==> config.mk <==
export PLATFORM = ihp-sg13g2
export DESIGN_NAME = spi_mem_bridge
export DESIGN_NICKNAME = d
export VERILOG_FILES = /design/src/rtl/dig_ctrl_pkg.sv /design/src/rtl/word_shift.sv /design/src/rtl/spi_mem_bridge.sv
export SDC_FILE = /design/constraint.sdc
export NUM_CORES = 1
export LEC_CHECK = 0
export BUFFER_PORTS_ARGS = -buffer_cell sg13g2_buf_2
export CORE_ASPECT_RATIO = 0.9
export CORE_MARGIN = 35
export CORE_UTILIZATION = 50
export CTS_BUF_LIST = sg13g2_buf_16
export CTS_CLUSTER_DIAMETER = 50
export DETAILED_ROUTE_END_ITERATION = 6
export GPL_ROUTABILITY_DRIVEN = 1
export PLACE_DENSITY = 0.76
export SYNTH_ARGS = -nofsm -noshare
export SYNTH_HDL_FRONTEND = slang
export SYNTH_SLANG_ARGS = --single-unit
==> constraint.sdc <==
create_clock -name clk_i -period 1.35 [get_ports clk_i]
set_clock_uncertainty 0.1 [all_clocks]
set_input_delay 0 -clock clk_i [delete_from_list [all_inputs] [get_ports clk_i]]
set_output_delay 0 -clock clk_i [all_outputs]
set_load 0.005 [all_outputs]
==> src/rtl/dig_ctrl_pkg.sv <==
// Shared types for the SPI-to-memory bridge: opcodes, FSM states and the status byte layout.
package dig_ctrl_pkg;

  typedef enum logic [7:0] {
    OP_WRITE  = 8'h01,
    OP_READ   = 8'h02,
    OP_STATUS = 8'h05
  } opcode_t;

  typedef enum logic [2:0] {
    ST_IDLE     = 3'd0,
    ST_ADDR     = 3'd1,
    ST_WRITE    = 3'd2,
    ST_RD_FETCH = 3'd3,
    ST_READ     = 3'd4,
    ST_IGNORE   = 3'd5
  } bridge_state_t;

  typedef struct packed {
    logic       bad_op;
    logic       wrap;
    logic [1:0] rsvd;
    logic [3:0] wr_cnt;
  } status_t;

  function automatic int max_int(input int a, input int b);
    return (a > b) ? a : b;
  endfunction

  function automatic logic is_valid_op(input logic [7:0] op);
    return (op == OP_WRITE) || (op == OP_READ) || (op == OP_STATUS);
  endfunction

endpackage

==> src/rtl/word_shift.sv <==
// Byte-wide shift register: parallel load, or shift one byte in at the LS end (MS byte falls out).
module word_shift #(
  parameter int W = 8
) (
  input  logic         clk,
  input  logic         rst,
  input  logic         load,
  input  logic [W-1:0] load_word,
  input  logic         shift,
  input  logic [7:0]   in_byte,
  output logic [W-1:0] word
);

  logic [W-1:0] shifted_s;

  generate
    if (W > 8) begin : g_wide
      assign shifted_s = {word[W-9:0], in_byte};
    end else begin : g_byte
      assign shifted_s = in_byte;
    end
  endgenerate

  // Word register: load has priority over shift.
  always_ff @(posedge clk or posedge rst) begin
    if (rst) begin
      word <= '0;
    end else if (load) begin
      word <= load_word;
    end else if (shift) begin
      word <= shifted_s;
    end else begin
      word <= word;
    end
  end

endmodule

==> src/rtl/spi_mem_bridge.sv <==
// Command-driven bridge from the SPI byte stream to the program latch memory:
// write, read-back and status opcodes with a parametrised address/data width.
module spi_mem_bridge
  import dig_ctrl_pkg::*;
#(
  parameter int ADDR_WIDTH = 6,
  parameter int DATA_WIDTH = 8
) (
  input  logic                  clk_i,
  input  logic                  rst_i,
  input  logic                  enable_i,
  input  logic                  frame_i,
  input  logic [7:0]            rx_data_i,
  input  logic                  rx_stb_i,
  output logic [7:0]            tx_data_o,
  output logic [ADDR_WIDTH-1:0] mem_addr_o,
  output logic [DATA_WIDTH-1:0] mem_wdata_o,
  output logic                  mem_we_o,
  input  logic [DATA_WIDTH-1:0] mem_rdata_i,
  output logic                  cpu_hold_o
);

  localparam int ADDR_BYTES = (ADDR_WIDTH + 7) / 8;
  localparam int DATA_BYTES = DATA_WIDTH / 8;
  localparam int CNT_W      = $clog2(max_int(ADDR_BYTES, DATA_BYTES)) + 1;
  localparam logic [CNT_W-1:0]      ADDR_LAST = CNT_W'(ADDR_BYTES - 1);
  localparam logic [CNT_W-1:0]      DATA_LAST = CNT_W'(DATA_BYTES - 1);
  localparam logic [ADDR_WIDTH-1:0] ADDR_MAX  = '1;

  bridge_state_t         state_r, next_state_s;
  logic [CNT_W-1:0]      cnt_r;
  logic                  op_read_r, status_frame_r, enable_prev_r, we_r;
  status_t               status_r;
  logic [ADDR_WIDTH-1:0] addr_r, addr_shift_val_s;
  logic [7:0]            tx_r;
  logic [DATA_WIDTH-1:0] rd_word_s;
  logic op_cap_s, addr_shift_s, wr_shift_s, wr_done_s, fetch_s, rd_adv_s, rd_done_s;
  logic cnt_inc_s, status_clr_s, addr_clr_s, addr_inc_s;

  generate
    if (ADDR_WIDTH > 8) begin : g_addr_wide
      assign addr_shift_val_s = {addr_r[ADDR_WIDTH-9:0], rx_data_i};
    end else begin : g_addr_byte
      assign addr_shift_val_s = rx_data_i[ADDR_WIDTH-1:0];
    end
  endgenerate

  // State register.
  always_ff @(posedge clk_i or posedge rst_i) begin
    if (rst_i) begin
      state_r <= ST_IDLE;
    end else begin
      state_r <= next_state_s;
    end
  end

  // Next-state logic; losing the frame or the enable always wins.
  always_comb begin
    next_state_s = state_r;
    if (!enable_i || !frame_i) begin
      next_state_s = ST_IDLE;
    end else begin
      case (state_r)
        ST_IDLE: begin
          if (rx_stb_i) begin
            if (rx_data_i == OP_WRITE || rx_data_i == OP_READ) begin
              next_state_s = ST_ADDR;
            end else begin
              next_state_s = ST_IGNORE;
            end
          end else begin
            next_state_s = ST_IDLE;
          end
        end
        ST_ADDR: begin
          if (rx_stb_i && cnt_r == ADDR_LAST) begin
            next_state_s = op_read_r ? ST_RD_FETCH : ST_WRITE;
          end else begin
            next_state_s = ST_ADDR;
          end
        end
        ST_WRITE:    next_state_s = ST_WRITE;
        ST_RD_FETCH: next_state_s = ST_READ;
        ST_READ: begin
          if (rx_stb_i && cnt_r == DATA_LAST) begin
            next_state_s = ST_RD_FETCH;
          end else begin
            next_state_s = ST_READ;
          end
        end
        ST_IGNORE:   next_state_s = ST_IGNORE;
        default:     next_state_s = ST_IDLE;
      endcase
    end
  end

  // Per-cycle datapath controls decoded from state and strobe.
  always_comb begin
    op_cap_s     = 1'b0;
    addr_shift_s = 1'b0;
    wr_shift_s   = 1'b0;
    wr_done_s    = 1'b0;
    rd_adv_s     = 1'b0;
    rd_done_s    = 1'b0;
    cnt_inc_s    = 1'b0;
    if (enable_i && frame_i && rx_stb_i) begin
      case (state_r)
        ST_IDLE: op_cap_s = 1'b1;
        ST_ADDR: begin
          addr_shift_s = 1'b1;
          cnt_inc_s    = 1'b1;
        end
        ST_WRITE: begin
          wr_shift_s = 1'b1;
          if (cnt_r == DATA_LAST) begin
            wr_done_s = 1'b1;
          end else begin
            cnt_inc_s = 1'b1;
          end
        end
        ST_READ: begin
          cnt_inc_s = 1'b1;
          if (cnt_r == DATA_LAST) begin
            rd_done_s = 1'b1;
          end else begin
            rd_adv_s = 1'b1;
          end
        end
        default: op_cap_s = 1'b0;
      endcase
    end else begin
      op_cap_s = 1'b0;
    end
    fetch_s      = enable_i && frame_i && (state_r == ST_RD_FETCH);
    status_clr_s = enable_i && !frame_i && (state_r == ST_IGNORE) && status_frame_r;
    addr_clr_s   = enable_i && !enable_prev_r;
    addr_inc_s   = (we_r || rd_done_s) && !addr_clr_s;
  end

  // Byte counter, cleared on every state change and after each completed write word.
  always_ff @(posedge clk_i or posedge rst_i) begin
    if (rst_i) begin
      cnt_r <= '0;
    end else if (next_state_s != state_r || wr_done_s) begin
      cnt_r <= '0;
    end else if (cnt_inc_s) begin
      cnt_r <= cnt_r + CNT_W'(1);
    end else begin
      cnt_r <= cnt_r;
    end
  end

  // Registered outputs, opcode flags and status byte.
  always_ff @(posedge clk_i or posedge rst_i) begin
    if (rst_i) begin
      enable_prev_r  <= 1'b0;
      we_r           <= 1'b0;
      op_read_r      <= 1'b0;
      status_frame_r <= 1'b0;
      addr_r         <= '0;
      tx_r           <= 8'h00;
      status_r       <= '0;
    end else begin
      enable_prev_r <= enable_i;
      we_r          <= wr_done_s;
      if (op_cap_s) begin
        op_read_r      <= (rx_data_i == OP_READ);
        status_frame_r <= (rx_data_i == OP_STATUS);
      end
      if (addr_clr_s) begin
        addr_r <= '0;
      end else if (addr_shift_s) begin
        addr_r <= addr_shift_val_s;
      end else if (addr_inc_s) begin
        addr_r <= addr_r + ADDR_WIDTH'(1);
      end
      if (!enable_i) begin
        tx_r <= 8'h00;
      end else if (op_cap_s && rx_data_i == OP_STATUS) begin
        tx_r <= status_r;
      end else if (fetch_s) begin
        tx_r <= mem_rdata_i[DATA_WIDTH-1 -: 8];
      end else if (rd_adv_s) begin
        tx_r <= rd_word_s[DATA_WIDTH-1 -: 8];
      end
      if (status_clr_s) begin
        status_r.bad_op <= 1'b0;
        status_r.wrap   <= 1'b0;
        status_r.wr_cnt <= 4'd0;
      end else begin
        if (op_cap_s && !is_valid_op(rx_data_i)) status_r.bad_op <= 1'b1;
        if (addr_inc_s && addr_r == ADDR_MAX) status_r.wrap <= 1'b1;
        if (we_r && status_r.wr_cnt != 4'hF) status_r.wr_cnt <= status_r.wr_cnt + 4'd1;
      end
    end
  end

  word_shift #(.W(DATA_WIDTH)) u_wr_shift (
    .clk(clk_i), .rst(rst_i), .load(1'b0), .load_word('0),
    .shift(wr_shift_s), .in_byte(rx_data_i), .word(mem_wdata_o)
  );

  // Read word is stored pre-shifted: its MS byte is always the next byte to send.
  word_shift #(.W(DATA_WIDTH)) u_rd_shift (
    .clk(clk_i), .rst(rst_i), .load(fetch_s), .load_word(mem_rdata_i << 8),
    .shift(rd_adv_s), .in_byte(8'h00), .word(rd_word_s)
  );

  assign tx_data_o  = tx_r;
  assign mem_addr_o = addr_r;
  assign mem_we_o   = we_r;
  assign cpu_hold_o = enable_i;

endmodule

==> results of run 1 <==
cells in the final DEF, fill, tap and decap left out, drive strengths merged:
cell type	Yosys	routed
nand2	11	11
mux2	8	8
nor3	7	7
or4	3	3
nand4	3	3
or2	1	1
xnor2	4	4
xor2	2	2
o21ai	20	20
nand3b	2	2
nor2	7	7
and2	2	2
nor2b	5	5
and4	3	3
inv	19	23
buf	9	66
dfrbpq	36	36
nand3	7	7
nor4	5	5
a22oi	7	7
dlygate4sd3	0	18
nand2b	4	4
a21o	2	2
a21oi	18	18
report_power, final:
group | total, uW | internal (uW) | switching (uW)
registers | 1500 | 1480 | 19.0
clock network | 1340 | 975 | 362
logic | 183 | 100 | 83.3
area by class of cell:
cell class	count	area, um^2	area share, %
Multi-Input combinational cell	121	1280	29.2
Clock inverter	4	21.8	0.496
Timing Repair Buffer	75	807	18.4
Clock buffer	9	408	9.31
Sequential cell	36	1760	40.2
Inverter	19	103	2.36
layer usage:
layer	GRT usage (%)	share of wire [%]	wire, um	vias up
Metal5	0	0	0	-
Metal1	-	-	-	831
Metal3	6.53	40	2930	26
Metal4	0	1.7	124	0
Metal2	11.4	58	4290	738
cell families after synthesis:
family,share of synthesized area (%)
buf+inv,6.26
compound gates,13.9
flops,54.3
simple gates,18.4
mux,4.47
xor+xnor,2.68
critical path: cells and delay by family:
kind,cells,cell delay [ns]
AND/OR/NAND/NOR,3,0.54
buffers and inverters,2,0.43
AO/OA/AOI/OAI,2,0.23
worst paths after layout:
path | from | endpoint
max in group asynchronous | rst_i | u_wr_shift.word[0]
min in group asynchronous | rst_i | tx_data_o[3]
max | rx_stb_i | status_r[6]
min | enable_i | cpu_hold_o
min reg2reg | status_r[6] | status_r[6]
max reg2reg | state_r[0] | mem_addr_o[0]
timing repair:
action,in CTS,in global routing
setup endpoints to repair,0,1
setup buffers,0,1
hold buffers,18,0
endpoints found under the hold margin,22,0
per-stage QoR:
| stage | instances | utilization [%] | power, uW | setup slack (ns) | instance area [um^2] |
|---|---|---|---|---|---|
| finish | 264 | 72.3 | 3020 | 0.0689 | 4390 |
| floorplan | 185 | - | 1580 | 0.169 | 3250 |
| global route | 264 | 72.3 | 3080 | 0.0141 | 4390 |
| global placement | 232 | 60.1 | 1650 | 0.0968 | 3650 |
| CTS | 263 | 72.0 | 3020 | 0.0690 | 4370 |
| detailed placement | 232 | 60.1 | 1650 | 0.107 | 3650 |
sequential cells by signal, summed over array words and instances (netlist names):
| signal | cells |
|---|---|
| cnt_r | 1 |
| mem_we_o | 1 |
| enable_prev_r | 1 |
| u_wr_shift.word | 8 |
| state_r | 3 |
| mem_addr_o | 6 |
| op_read_r | 1 |
| status_r | 6 |
| status_frame_r | 1 |
| tx_data_o | 8 |
cell usage after synthesis, drive strengths merged:
library cell	n
dfrbpq	36
o21ai	20
inv	19
a21oi	18
nand2	11
buf	9
mux2	8
a22oi	7
nand3	7
nor2	7
nor3	7
nor2b	5
nor4	5
nand2b	4
xnor2	4
and4	3
nand4	3
or4	3
a21o	2
and2	2
nand3b	2
xor2	2
or2	1
==> impl_metrics.xml, run 1 <==
<?xml version="1.0" encoding="UTF-8"?>
<metrics>
  <group name="status">
    <metric name="run_status" unit="">finished clean</metric>
  </group>
  <group name="sta">
    <metric name="worst-slew-pin-transition" unit="ns">0.235</metric>
    <metric name="tns" unit="ns">0</metric>
    <metric name="drv_fanout" unit="">0</metric>
    <metric name="report.final.hold_viol_count" unit="">0</metric>
    <metric name="timing.hold.ws" unit="ns">0.0705</metric>
    <metric name="finalCriticalPeriod" unit="ns">1.28</metric>
    <metric name="final-setup-viol-count" unit="">0</metric>
    <metric name="report.final.slew_viol_count" unit="">0</metric>
    <metric name="final.period_utilization" unit="%">94.9</metric>
    <metric name="grt_setup_unrepaired" unit="">no</metric>
    <metric name="maximum_clock_frequency" unit="MHz">781</metric>
    <metric name="maxSlewHeadroom" unit="%">90.6</metric>
  </group>
  <group name="drt">
    <metric name="routedWlPerCell" unit="um">27.8</metric>
    <metric name="drtAntennaViolNets" unit="">0</metric>
    <metric name="drt-total-wl" unit="um">7340</metric>
    <metric name="drt_first_iter_violations" unit="">58</metric>
    <metric name="routed_via_density" unit="">6.04</metric>
    <metric name="route.vias.total" unit="">1595</metric>
    <metric name="drc" unit="">0</metric>
    <metric name="drt-pass1-iter-count" unit="">4</metric>
  </group>
  <group name="grt">
    <metric name="grt_start_max_net_pins" unit="">9</metric>
    <metric name="grt_overflow_total" unit="">0</metric>
    <metric name="first_pass_grt_wire_length" unit="um">11000</metric>
    <metric name="grt_pass1_vias" unit="">1635</metric>
    <metric name="antenna_found_initial" unit="">0</metric>
    <metric name="global_route_usage_sum" unit="%">4.37</metric>
  </group>
  <group name="flow_run">
    <metric name="max-cap-violations" unit="">0</metric>
  </group>
  <group name="yosys">
    <metric name="yosys.area.top_type_share" unit="%">54.3</metric>
    <metric name="synthesis.area_per_instance" unit="um^2">17.6</metric>
    <metric name="post-synth-top-area-cell" unit="">sg13g2_dfrbpq_1</metric>
    <metric name="yosys-top-cells-area" unit="">sg13g2_dfrbpq_1 (54%), sg13g2_o21ai_1 (5.6%), sg13g2_a21oi_1 (4.7%)</metric>
    <metric name="number_of_register_bits_inferred_by_synthesis" unit="">36</metric>
    <metric name="ys_seq_area_share" unit="%">54.3</metric>
    <metric name="synthDistinctLibCells" unit="">30</metric>
    <metric name="postSynthCellCount" unit="">185</metric>
    <metric name="synth.net_count" unit="">206</metric>
    <metric name="syn-cell-area" unit="um^2">3250</metric>
    <metric name="yosysWarnings" unit="">1</metric>
  </group>
  <group name="clocking">
    <metric name="clock_sinks" unit="">36</metric>
    <metric name="worst_skew_pair.late_latency" unit="ns">0.16</metric>
    <metric name="cts_buffers" unit="">9</metric>
    <metric name="ctsResizeCount" unit="">0</metric>
    <metric name="max-clock-path-buffers" unit="">2</metric>
    <metric name="htreeDepth" unit="">3</metric>
    <metric name="cts.root.buffer_cell" unit="">sg13g2_buf_16</metric>
    <metric name="cts_tree" unit="">done</metric>
    <metric name="cts.clk_slew.worst_paths" unit="ns">0.02</metric>
  </group>
  <group name="critical_path">
    <metric name="timing.critical_path.slowest_stage_cell" unit="">sg13g2_dlygate4sd3_1</metric>
    <metric name="cpPeakStageDelay" unit="ns">0.34</metric>
    <metric name="timing.reg2reg.worst_path_depth" unit="">7</metric>
    <metric name="crit_fanout" unit="">6</metric>
    <metric name="critical_path.endpoint_type" unit="">register</metric>
    <metric name="arrival" unit="ns">1.21</metric>
    <metric name="cp_cell_sequence" unit="">dlygate4sd3_1 -&gt; buf_2 -&gt; nand2b_2 -&gt; or4_1 -&gt; a21oi_2 -&gt; nand4_1 -&gt; a21oi_1</metric>
    <metric name="criticalPathCategory" unit="">input pin to register</metric>
    <metric name="rrSetupSlack" unit="ns">0.10</metric>
    <metric name="setup.worst_path.start_class" unit="">input pin</metric>
    <metric name="crit_required" unit="ns">1.28</metric>
  </group>
  <group name="power">
    <metric name="powerDensity" unit="nW/um^2">688</metric>
    <metric name="vdd_ir_drop_max" unit="uV">2360</metric>
    <metric name="leakage" unit="uW">0.144</metric>
  </group>
  <group name="die">
    <metric name="dieHeight" unit="um">146</metric>
    <metric name="num_tap_cells" unit="">0</metric>
    <metric name="core-area" unit="um^2">6070</metric>
    <metric name="die_area" unit="um^2">22700</metric>
    <metric name="core.rowCount" unit="">19</metric>
    <metric name="die_width" unit="um">155</metric>
    <metric name="floorplan.initialDensity" unit="%">53.5</metric>
    <metric name="floorplan.io_pins" unit="">45</metric>
  </group>
  <group name="min_path">
    <metric name="hold_path_depth" unit="">2</metric>
    <metric name="hold_class" unit="">input pin to output port</metric>
  </group>
  <group name="placement">
    <metric name="io_buffers" unit="">44</metric>
    <metric name="dp_hpwl" unit="um">5420</metric>
    <metric name="finalWeightedCongestion" unit="">0.530</metric>
  </group>
  <group name="cells_and_area">
    <metric name="fill_cells" unit="">265</metric>
    <metric name="num-nets-final" unit="">283</metric>
    <metric name="diodes" unit="">0</metric>
    <metric name="synthToLayoutAreaGrowth" unit="%">35.0</metric>
    <metric name="drive_gt1_share" unit="%">23.9</metric>
  </group>
</metrics>
(Power assumes the default switching activity.)
==> inputs of run 2 (changes only) <==
- PLACE_DENSITY: 0.76 -> 0.8
==> run 2 against run 1 <==
Against the previous run:
- sequential share of layout area is 0.44 points lower
- power is 0.12% lower
- critical path depth stayed put
- design area is 1.1% higher
- register-to-register slack hardly changed
- non-clock buffer count is 4 higher
- sequential power hardly changed
- final cell count is 1.5% higher
- sequential cell count stayed put
- worst hold slack worse by 0.0039 ns
- critical endpoint unchanged
==> impl_metrics.xml, run 2 (synthesis results as in run 1) <==
<?xml version="1.0" encoding="UTF-8"?>
<metrics>
  <group name="status">
    <metric name="run_status" unit="">finished clean</metric>
  </group>
  <group name="drt">
    <metric name="drtAntennaViolNets" unit="">0</metric>
    <metric name="drt-total-wl" unit="um">7400</metric>
    <metric name="drt_first_iter_violations" unit="">55</metric>
    <metric name="route.vias.total" unit="">1576</metric>
    <metric name="routed_via_density" unit="">5.88</metric>
    <metric name="routedWlPerCell" unit="um">27.6</metric>
    <metric name="drt-pass1-iter-count" unit="">4</metric>
    <metric name="drc" unit="">0</metric>
  </group>
  <group name="sta">
    <metric name="maxSlewHeadroom" unit="%">91.1</metric>
    <metric name="maximum_clock_frequency" unit="MHz">767</metric>
    <metric name="report.final.hold_viol_count" unit="">0</metric>
    <metric name="drv_fanout" unit="">0</metric>
    <metric name="final.period_utilization" unit="%">96.6</metric>
    <metric name="post-route-worst-setup-slack" unit="ns">0.0465</metric>
    <metric name="tns" unit="ns">0</metric>
    <metric name="grt_setup_unrepaired" unit="">no</metric>
    <metric name="finalCriticalPeriod" unit="ns">1.30</metric>
    <metric name="final-setup-viol-count" unit="">0</metric>
    <metric name="report.final.slew_viol_count" unit="">0</metric>
    <metric name="worst-slew-pin-transition" unit="ns">0.224</metric>
  </group>
  <group name="min_path">
    <metric name="hold_class" unit="">input pin to register</metric>
    <metric name="min_from" unit="">rx_data_i[4]</metric>
  </group>
  <group name="critical_path">
    <metric name="criticalPathCategory" unit="">input pin to register</metric>
    <metric name="crit_fanout" unit="">6</metric>
    <metric name="setup.worst_path.start_class" unit="">input pin</metric>
    <metric name="rrSetupSlack" unit="ns">0.09</metric>
    <metric name="arrival" unit="ns">1.23</metric>
    <metric name="timing.critical_path.from" unit="">rx_stb_i</metric>
    <metric name="startpoint_of_the_lowest_slack_register_to_register_path" unit="">state_r[0]</metric>
    <metric name="critical_path.endpoint_type" unit="">register</metric>
    <metric name="crit_required" unit="ns">1.28</metric>
  </group>
  <group name="die">
    <metric name="core.rowCount" unit="">19</metric>
    <metric name="die_area" unit="um^2">22700</metric>
    <metric name="floorplan.initialDensity" unit="%">53.5</metric>
    <metric name="dieHeight" unit="um">146</metric>
    <metric name="num_tap_cells" unit="">0</metric>
    <metric name="die_width" unit="um">155</metric>
    <metric name="core-area" unit="um^2">6070</metric>
    <metric name="floorplan.io_pins" unit="">45</metric>
  </group>
  <group name="clocking">
    <metric name="clock_sinks" unit="">36</metric>
    <metric name="cts.root.buffer_cell" unit="">sg13g2_buf_16</metric>
    <metric name="cts_buffers" unit="">9</metric>
    <metric name="cts_tree" unit="">done</metric>
    <metric name="cts.clk_slew.worst_paths" unit="ns">0.02</metric>
    <metric name="htreeDepth" unit="">3</metric>
    <metric name="worst_skew_pair.late_latency" unit="ns">0.16</metric>
    <metric name="max-clock-path-buffers" unit="">2</metric>
  </group>
  <group name="cells_and_area">
    <metric name="synthToLayoutAreaGrowth" unit="%">36.5</metric>
    <metric name="most-common-layout-cells" unit="">sg13g2_buf_2 (46), sg13g2_dfrbpq_1 (36), sg13g2_inv_1 (23), sg13g2_o21ai_1 (20), sg13g2_dlygate4sd3_1 (18)</metric>
    <metric name="mostFrequentLayoutCell" unit="">sg13g2_buf_2</metric>
    <metric name="num-nets-final" unit="">287</metric>
    <metric name="drive_gt1_share" unit="%">24.3</metric>
    <metric name="diodes" unit="">0</metric>
  </group>
  <group name="grt">
    <metric name="antenna_found_initial" unit="">0</metric>
    <metric name="grt_overflow_total" unit="">0</metric>
    <metric name="grt_most_used_layer" unit="">Metal2</metric>
    <metric name="metal4_demand_to_capacity_share_in_global_routing" unit="%">0</metric>
    <metric name="grt_pass1_vias" unit="">1569</metric>
    <metric name="global_route_usage_sum" unit="%">4.40</metric>
    <metric name="first_pass_grt_wire_length" unit="um">11000</metric>
    <metric name="use_metal2" unit="%">11.9</metric>
    <metric name="groute.layer.metal3.usage" unit="%">6.28</metric>
    <metric name="grt_start_max_net_pins" unit="">9</metric>
  </group>
  <group name="power">
    <metric name="switching_power" unit="uW">458</metric>
    <metric name="powerDensity" unit="nW/um^2">679</metric>
    <metric name="combPwrFrac" unit="%">6.3</metric>
    <metric name="clockPowerShare" unit="%">44.1</metric>
    <metric name="post-layout-total-power" unit="uW">3010</metric>
    <metric name="leakage" unit="uW">0.145</metric>
    <metric name="netSwitchingFraction" unit="%">15.2</metric>
    <metric name="sequentialPowerShare" unit="%">49.6</metric>
    <metric name="vdd_ir_drop_max" unit="uV">4610</metric>
    <metric name="internal_power" unit="uW">2550</metric>
  </group>
  <group name="placement">
    <metric name="io_buffers" unit="">44</metric>
    <metric name="pre_cts_slack" unit="ns">0.0848</metric>
    <metric name="dp_hpwl" unit="um">5370</metric>
    <metric name="finalWeightedCongestion" unit="">0.510</metric>
  </group>
  <group name="flow_run">
    <metric name="max-cap-violations" unit="">0</metric>
  </group>
</metrics>
run 2: cell count changes in the layout (fill, tap and decap cells not counted):
cell | before | now
sg13g2_nor2b_1 | 5 | 4
sg13g2_and4_2 | 0 | 1
sg13g2_buf_1 | 8 | 12
sg13g2_nor2b_2 | 0 | 1
sg13g2_buf_2 | 47 | 46
sg13g2_and4_1 | 3 | 2
sg13g2_buf_8 | 0 | 1
run 2: final cells by class:
cell class              count  area, um^2
inverters                  19         103
clock buffers               9         408
fillers                   239        1630
repair buffers             79         851
multi-input cells         121        1290
flip-flops and latches     36        1760
clock inverters             4        21.8
run 2: power by group through the flow:
stage	Combinational (uW)	Sequential, uW	Clock [uW]
6_report	189	1490	1330
3_3_place_gp	151	1500	0
5_1_grt	205	1500	1390
4_1_cts	186	1490	1350
2_1_floorplan	73.7	1500	0
3_5_place_dp	151	1500	0
run 2: layer usage:
metal | wire length, um | vias to the layer above
Metal1 | - | 837
Metal2 | 4420 | 721
Metal3 | 2860 | 18
Metal4 | 131 | 0
Metal5 | 0 | -
run 2: critical path: stages:
cell and delay [ns]:
sg13g2_dlygate4sd3_1 0.35, sg13g2_buf_2 0.09, sg13g2_nand2b_2 0.10, sg13g2_or4_1 0.29, sg13g2_a21oi_2 0.15, sg13g2_nand4_1 0.14
sg13g2_a21oi_1 0.10
run 2: repair_timing:
action / CTS / global route
setup buffers: 0 / 1
setup endpoints to repair: 0 / 9
gates resized for setup: 0 / 2
endpoints found under the hold margin: 23 / 0
hold buffers: 18 / 0
run 2: worst paths after layout:
path                                      end  depth (start not counted)
worst min register to register   tx_data_o[1]                          2
worst max-delay path              status_r[6]                          7
worst min-delay path                op_read_r                          5
min in group asynchronous       mem_addr_o[2]                          2
max in group asynchronous        tx_data_o[5]                          4
worst max register to register    status_r[6]                          5
run 2: stage by stage:
stage | hold WS (ns) | area, um^2 | std cells | util [%]
global placement | 0.0355 | 3690 | 236 | 60.8
global route | 0.0909 | 4430 | 268 | 73.1
detailed placement | 0.0361 | 3690 | 236 | 60.8
finish | 0.0666 | 4430 | 268 | 73.1
floorplan | -0.0678 | 3250 | 185 | -
CTS | 0.0777 | 4410 | 267 | 72.8
==> inputs of run 3 (changes only) <==
- CORE_ASPECT_RATIO: 0.9 -> 0.7
==> run 3 against run 2 <==
Against the previous run:
- first-iteration DRC count is 91% higher
- critical endpoint is now tx_data_o[6]
- fmax is 0.55% higher
- worst hold slack better by 0.0067 ns
- sequential share of layout area is 0.30 points higher
- power is 0.21% higher
==> impl_metrics.xml, run 3 (synthesis results as in run 1) <==
<?xml version="1.0" encoding="UTF-8"?>
<metrics>
  <group name="critical_path">
    <metric name="cp_cell_sequence" unit="">dlygate4sd3_1 -&gt; buf_2 -&gt; nand2b_2 -&gt; nor4_2 -&gt; and4_2 -&gt; a22oi_1 -&gt; o21ai_1</metric>
    <metric name="arrival" unit="ns">1.22</metric>
    <metric name="cp_top_family" unit="">simple AND/OR/NAND/NOR gates</metric>
    <metric name="crit_fanout" unit="">7</metric>
    <metric name="timing.critical_path.slowest_stage_cell" unit="">sg13g2_dlygate4sd3_1</metric>
    <metric name="setup.worst_path.start_class" unit="">input pin</metric>
    <metric name="rrSetupSlack" unit="ns">0.09</metric>
    <metric name="critical_path.endpoint_type" unit="">register</metric>
    <metric name="critical_path.n_buffers_inverters" unit="">2</metric>
    <metric name="cpPeakStageDelay" unit="ns">0.34</metric>
    <metric name="criticalPathCategory" unit="">input pin to register</metric>
    <metric name="crit_required" unit="ns">1.28</metric>
  </group>
  <group name="grt">
    <metric name="first_pass_grt_wire_length" unit="um">11300</metric>
    <metric name="grt_pass1_vias" unit="">1650</metric>
    <metric name="grt_start_max_net_pins" unit="">9</metric>
    <metric name="grt_overflow_total" unit="">0</metric>
    <metric name="global_route_usage_sum" unit="%">4.37</metric>
    <metric name="antenna_found_initial" unit="">0</metric>
  </group>
  <group name="clocking">
    <metric name="cts.clk_slew.worst_paths" unit="ns">0.02</metric>
    <metric name="htreeDepth" unit="">3</metric>
    <metric name="cts_tree" unit="">done</metric>
    <metric name="clock_sinks" unit="">36</metric>
    <metric name="worst_skew_pair.late_latency" unit="ns">0.16</metric>
    <metric name="cts.root.buffer_cell" unit="">sg13g2_buf_16</metric>
    <metric name="cts_buffers" unit="">9</metric>
    <metric name="max-clock-path-buffers" unit="">2</metric>
  </group>
  <group name="sta">
    <metric name="maximum_clock_frequency" unit="MHz">771</metric>
    <metric name="worst-slew-pin-transition" unit="ns">0.242</metric>
    <metric name="report.final.slew_viol_count" unit="">0</metric>
    <metric name="final.period_utilization" unit="%">96.0</metric>
    <metric name="drv_fanout" unit="">0</metric>
    <metric name="maxSlewHeadroom" unit="%">90.3</metric>
    <metric name="finalCriticalPeriod" unit="ns">1.30</metric>
    <metric name="report.final.hold_viol_count" unit="">0</metric>
    <metric name="final-setup-viol-count" unit="">0</metric>
  </group>
  <group name="die">
    <metric name="floorplan.io_pins" unit="">45</metric>
    <metric name="core-area" unit="um^2">6170</metric>
    <metric name="dieHeight" unit="um">137</metric>
    <metric name="floorplan.initialDensity" unit="%">52.6</metric>
    <metric name="core.rowCount" unit="">17</metric>
    <metric name="num_tap_cells" unit="">0</metric>
    <metric name="die_area" unit="um^2">22900</metric>
    <metric name="die_width" unit="um">166</metric>
  </group>
  <group name="cells_and_area">
    <metric name="mostFrequentLayoutCell" unit="">sg13g2_buf_2</metric>
    <metric name="num-nets-final" unit="">286</metric>
    <metric name="seqCellArea" unit="um^2">1760</metric>
    <metric name="drive_gt1_share" unit="%">23.2</metric>
    <metric name="final_design_area_no_fill" unit="um^2">4400</metric>
    <metric name="multi_input_comb_area" unit="um^2">1290</metric>
    <metric name="most-common-layout-cells" unit="">sg13g2_buf_2 (45), sg13g2_dfrbpq_1 (36), sg13g2_inv_1 (23), sg13g2_o21ai_1 (20), sg13g2_dlygate4sd3_1 (18)</metric>
    <metric name="finish.utilization" unit="%">71.4</metric>
    <metric name="fill_cells" unit="">269</metric>
    <metric name="diodes" unit="">0</metric>
    <metric name="synthToLayoutAreaGrowth" unit="%">35.5</metric>
    <metric name="final_cell_count_no_fill" unit="">267</metric>
  </group>
  <group name="drt">
    <metric name="metal2_length" unit="um">3890</metric>
    <metric name="routedWlPerCell" unit="um">28.3</metric>
    <metric name="drc" unit="">0</metric>
    <metric name="drt-pass1-iter-count" unit="">4</metric>
    <metric name="drtAntennaViolNets" unit="">0</metric>
    <metric name="routed-wl-metal3" unit="um">3530</metric>
    <metric name="drt-total-wl" unit="um">7560</metric>
    <metric name="drt_first_iter_violations" unit="">105</metric>
    <metric name="routed_via_density" unit="">6.00</metric>
    <metric name="metal4RoutedLength" unit="um">141</metric>
    <metric name="route.vias.total" unit="">1601</metric>
  </group>
  <group name="flow_run">
    <metric name="max-cap-violations" unit="">0</metric>
  </group>
  <group name="power">
    <metric name="powerDensity" unit="nW/um^2">686</metric>
    <metric name="vdd_ir_drop_max" unit="uV">3380</metric>
    <metric name="leakage" unit="uW">0.150</metric>
  </group>
  <group name="placement">
    <metric name="finalWeightedCongestion" unit="">0.529</metric>
    <metric name="placed_cells_incl_taps" unit="">233</metric>
    <metric name="dp_hpwl" unit="um">5660</metric>
    <metric name="io_buffers" unit="">44</metric>
    <metric name="postPlaceCellArea" unit="um^2">3640</metric>
  </group>
  <group name="status">
    <metric name="run_status" unit="">finished clean</metric>
  </group>
  <group name="min_path">
    <metric name="hold_class" unit="">input pin to output port</metric>
  </group>
</metrics>
-- run 3: repair_timing --
action | in CTS | in global routing
hold endpoints to repair | 24 | 0
setup buffers | 0 | 3
hold buffers | 18 | 0
setup endpoints to repair | 0 | 6
gates resized for setup | 0 | 2
-- run 3: power breakdown --
| part | switching (uW) | internal [uW] | total (uW) |
|---|---|---|---|
| Combinational | 83.7 | 99.6 | 183 |
| Clock | 364 | 975 | 1340 |
| Sequential | 20.3 | 1480 | 1500 |
| Total | 468 | 2550 | 3020 |
-- run 3: per-stage QoR --
step	total power [uW]	setup WS, ns	TNS [ns]	hold WS [ns]
floorplan	1580	0.169	0	-0.0678
global placement	1650	0.129	0	0.0380
detailed placement	1650	0.0733	0	0.0411
CTS	3020	0.0144	0	0.0854
global route	3090	-0.0140	-0.0140	0.0893
finish	3020	0.0536	0	0.0733
-- run 3: routing by layer --
layer / share of wire (%) / vias to the layer above / GRT usage (%)
Metal4: 1.9 / 0 / 0
Metal5: 0 / - / 0
Metal2: 51 / 723 / 10.5
Metal1: - / 840 / -
Metal3: 47 / 38 / 7.35
-- run 3: final cells by class --
| cell class | instances | share of cell area [%] |
|---|---|---|
| clock buffer | 9 | 9.27 |
| multi-input combinational | 121 | 29.2 |
| timing repair buffer | 78 | 18.6 |
| clock inverter | 4 | 0.495 |
| sequential | 36 | 40.1 |
| inverter | 19 | 2.35 |
-- run 3: path summary, 6_finish.rpt --
check,start,endpoint,cells past startpoint
min in group asynchronous,rst_i,cnt_r,3
min,enable_i,cpu_hold_o,2
max,rx_stb_i,tx_data_o[6],7
max in group asynchronous,rst_i,state_r[0],3
max reg2reg,state_r[0],tx_data_o[6],5
min reg2reg,tx_data_o[5],tx_data_o[5],2
-- run 3: worst register-to-register path, stage by stage (launching register included) --
cell and delay (ns):
sg13g2_dfrbpq_1 0.19, sg13g2_nand2b_2 0.17, sg13g2_nor4_2 0.21, sg13g2_and4_2 0.30, sg13g2_a22oi_1 0.10, sg13g2_o21ai_1 0.06
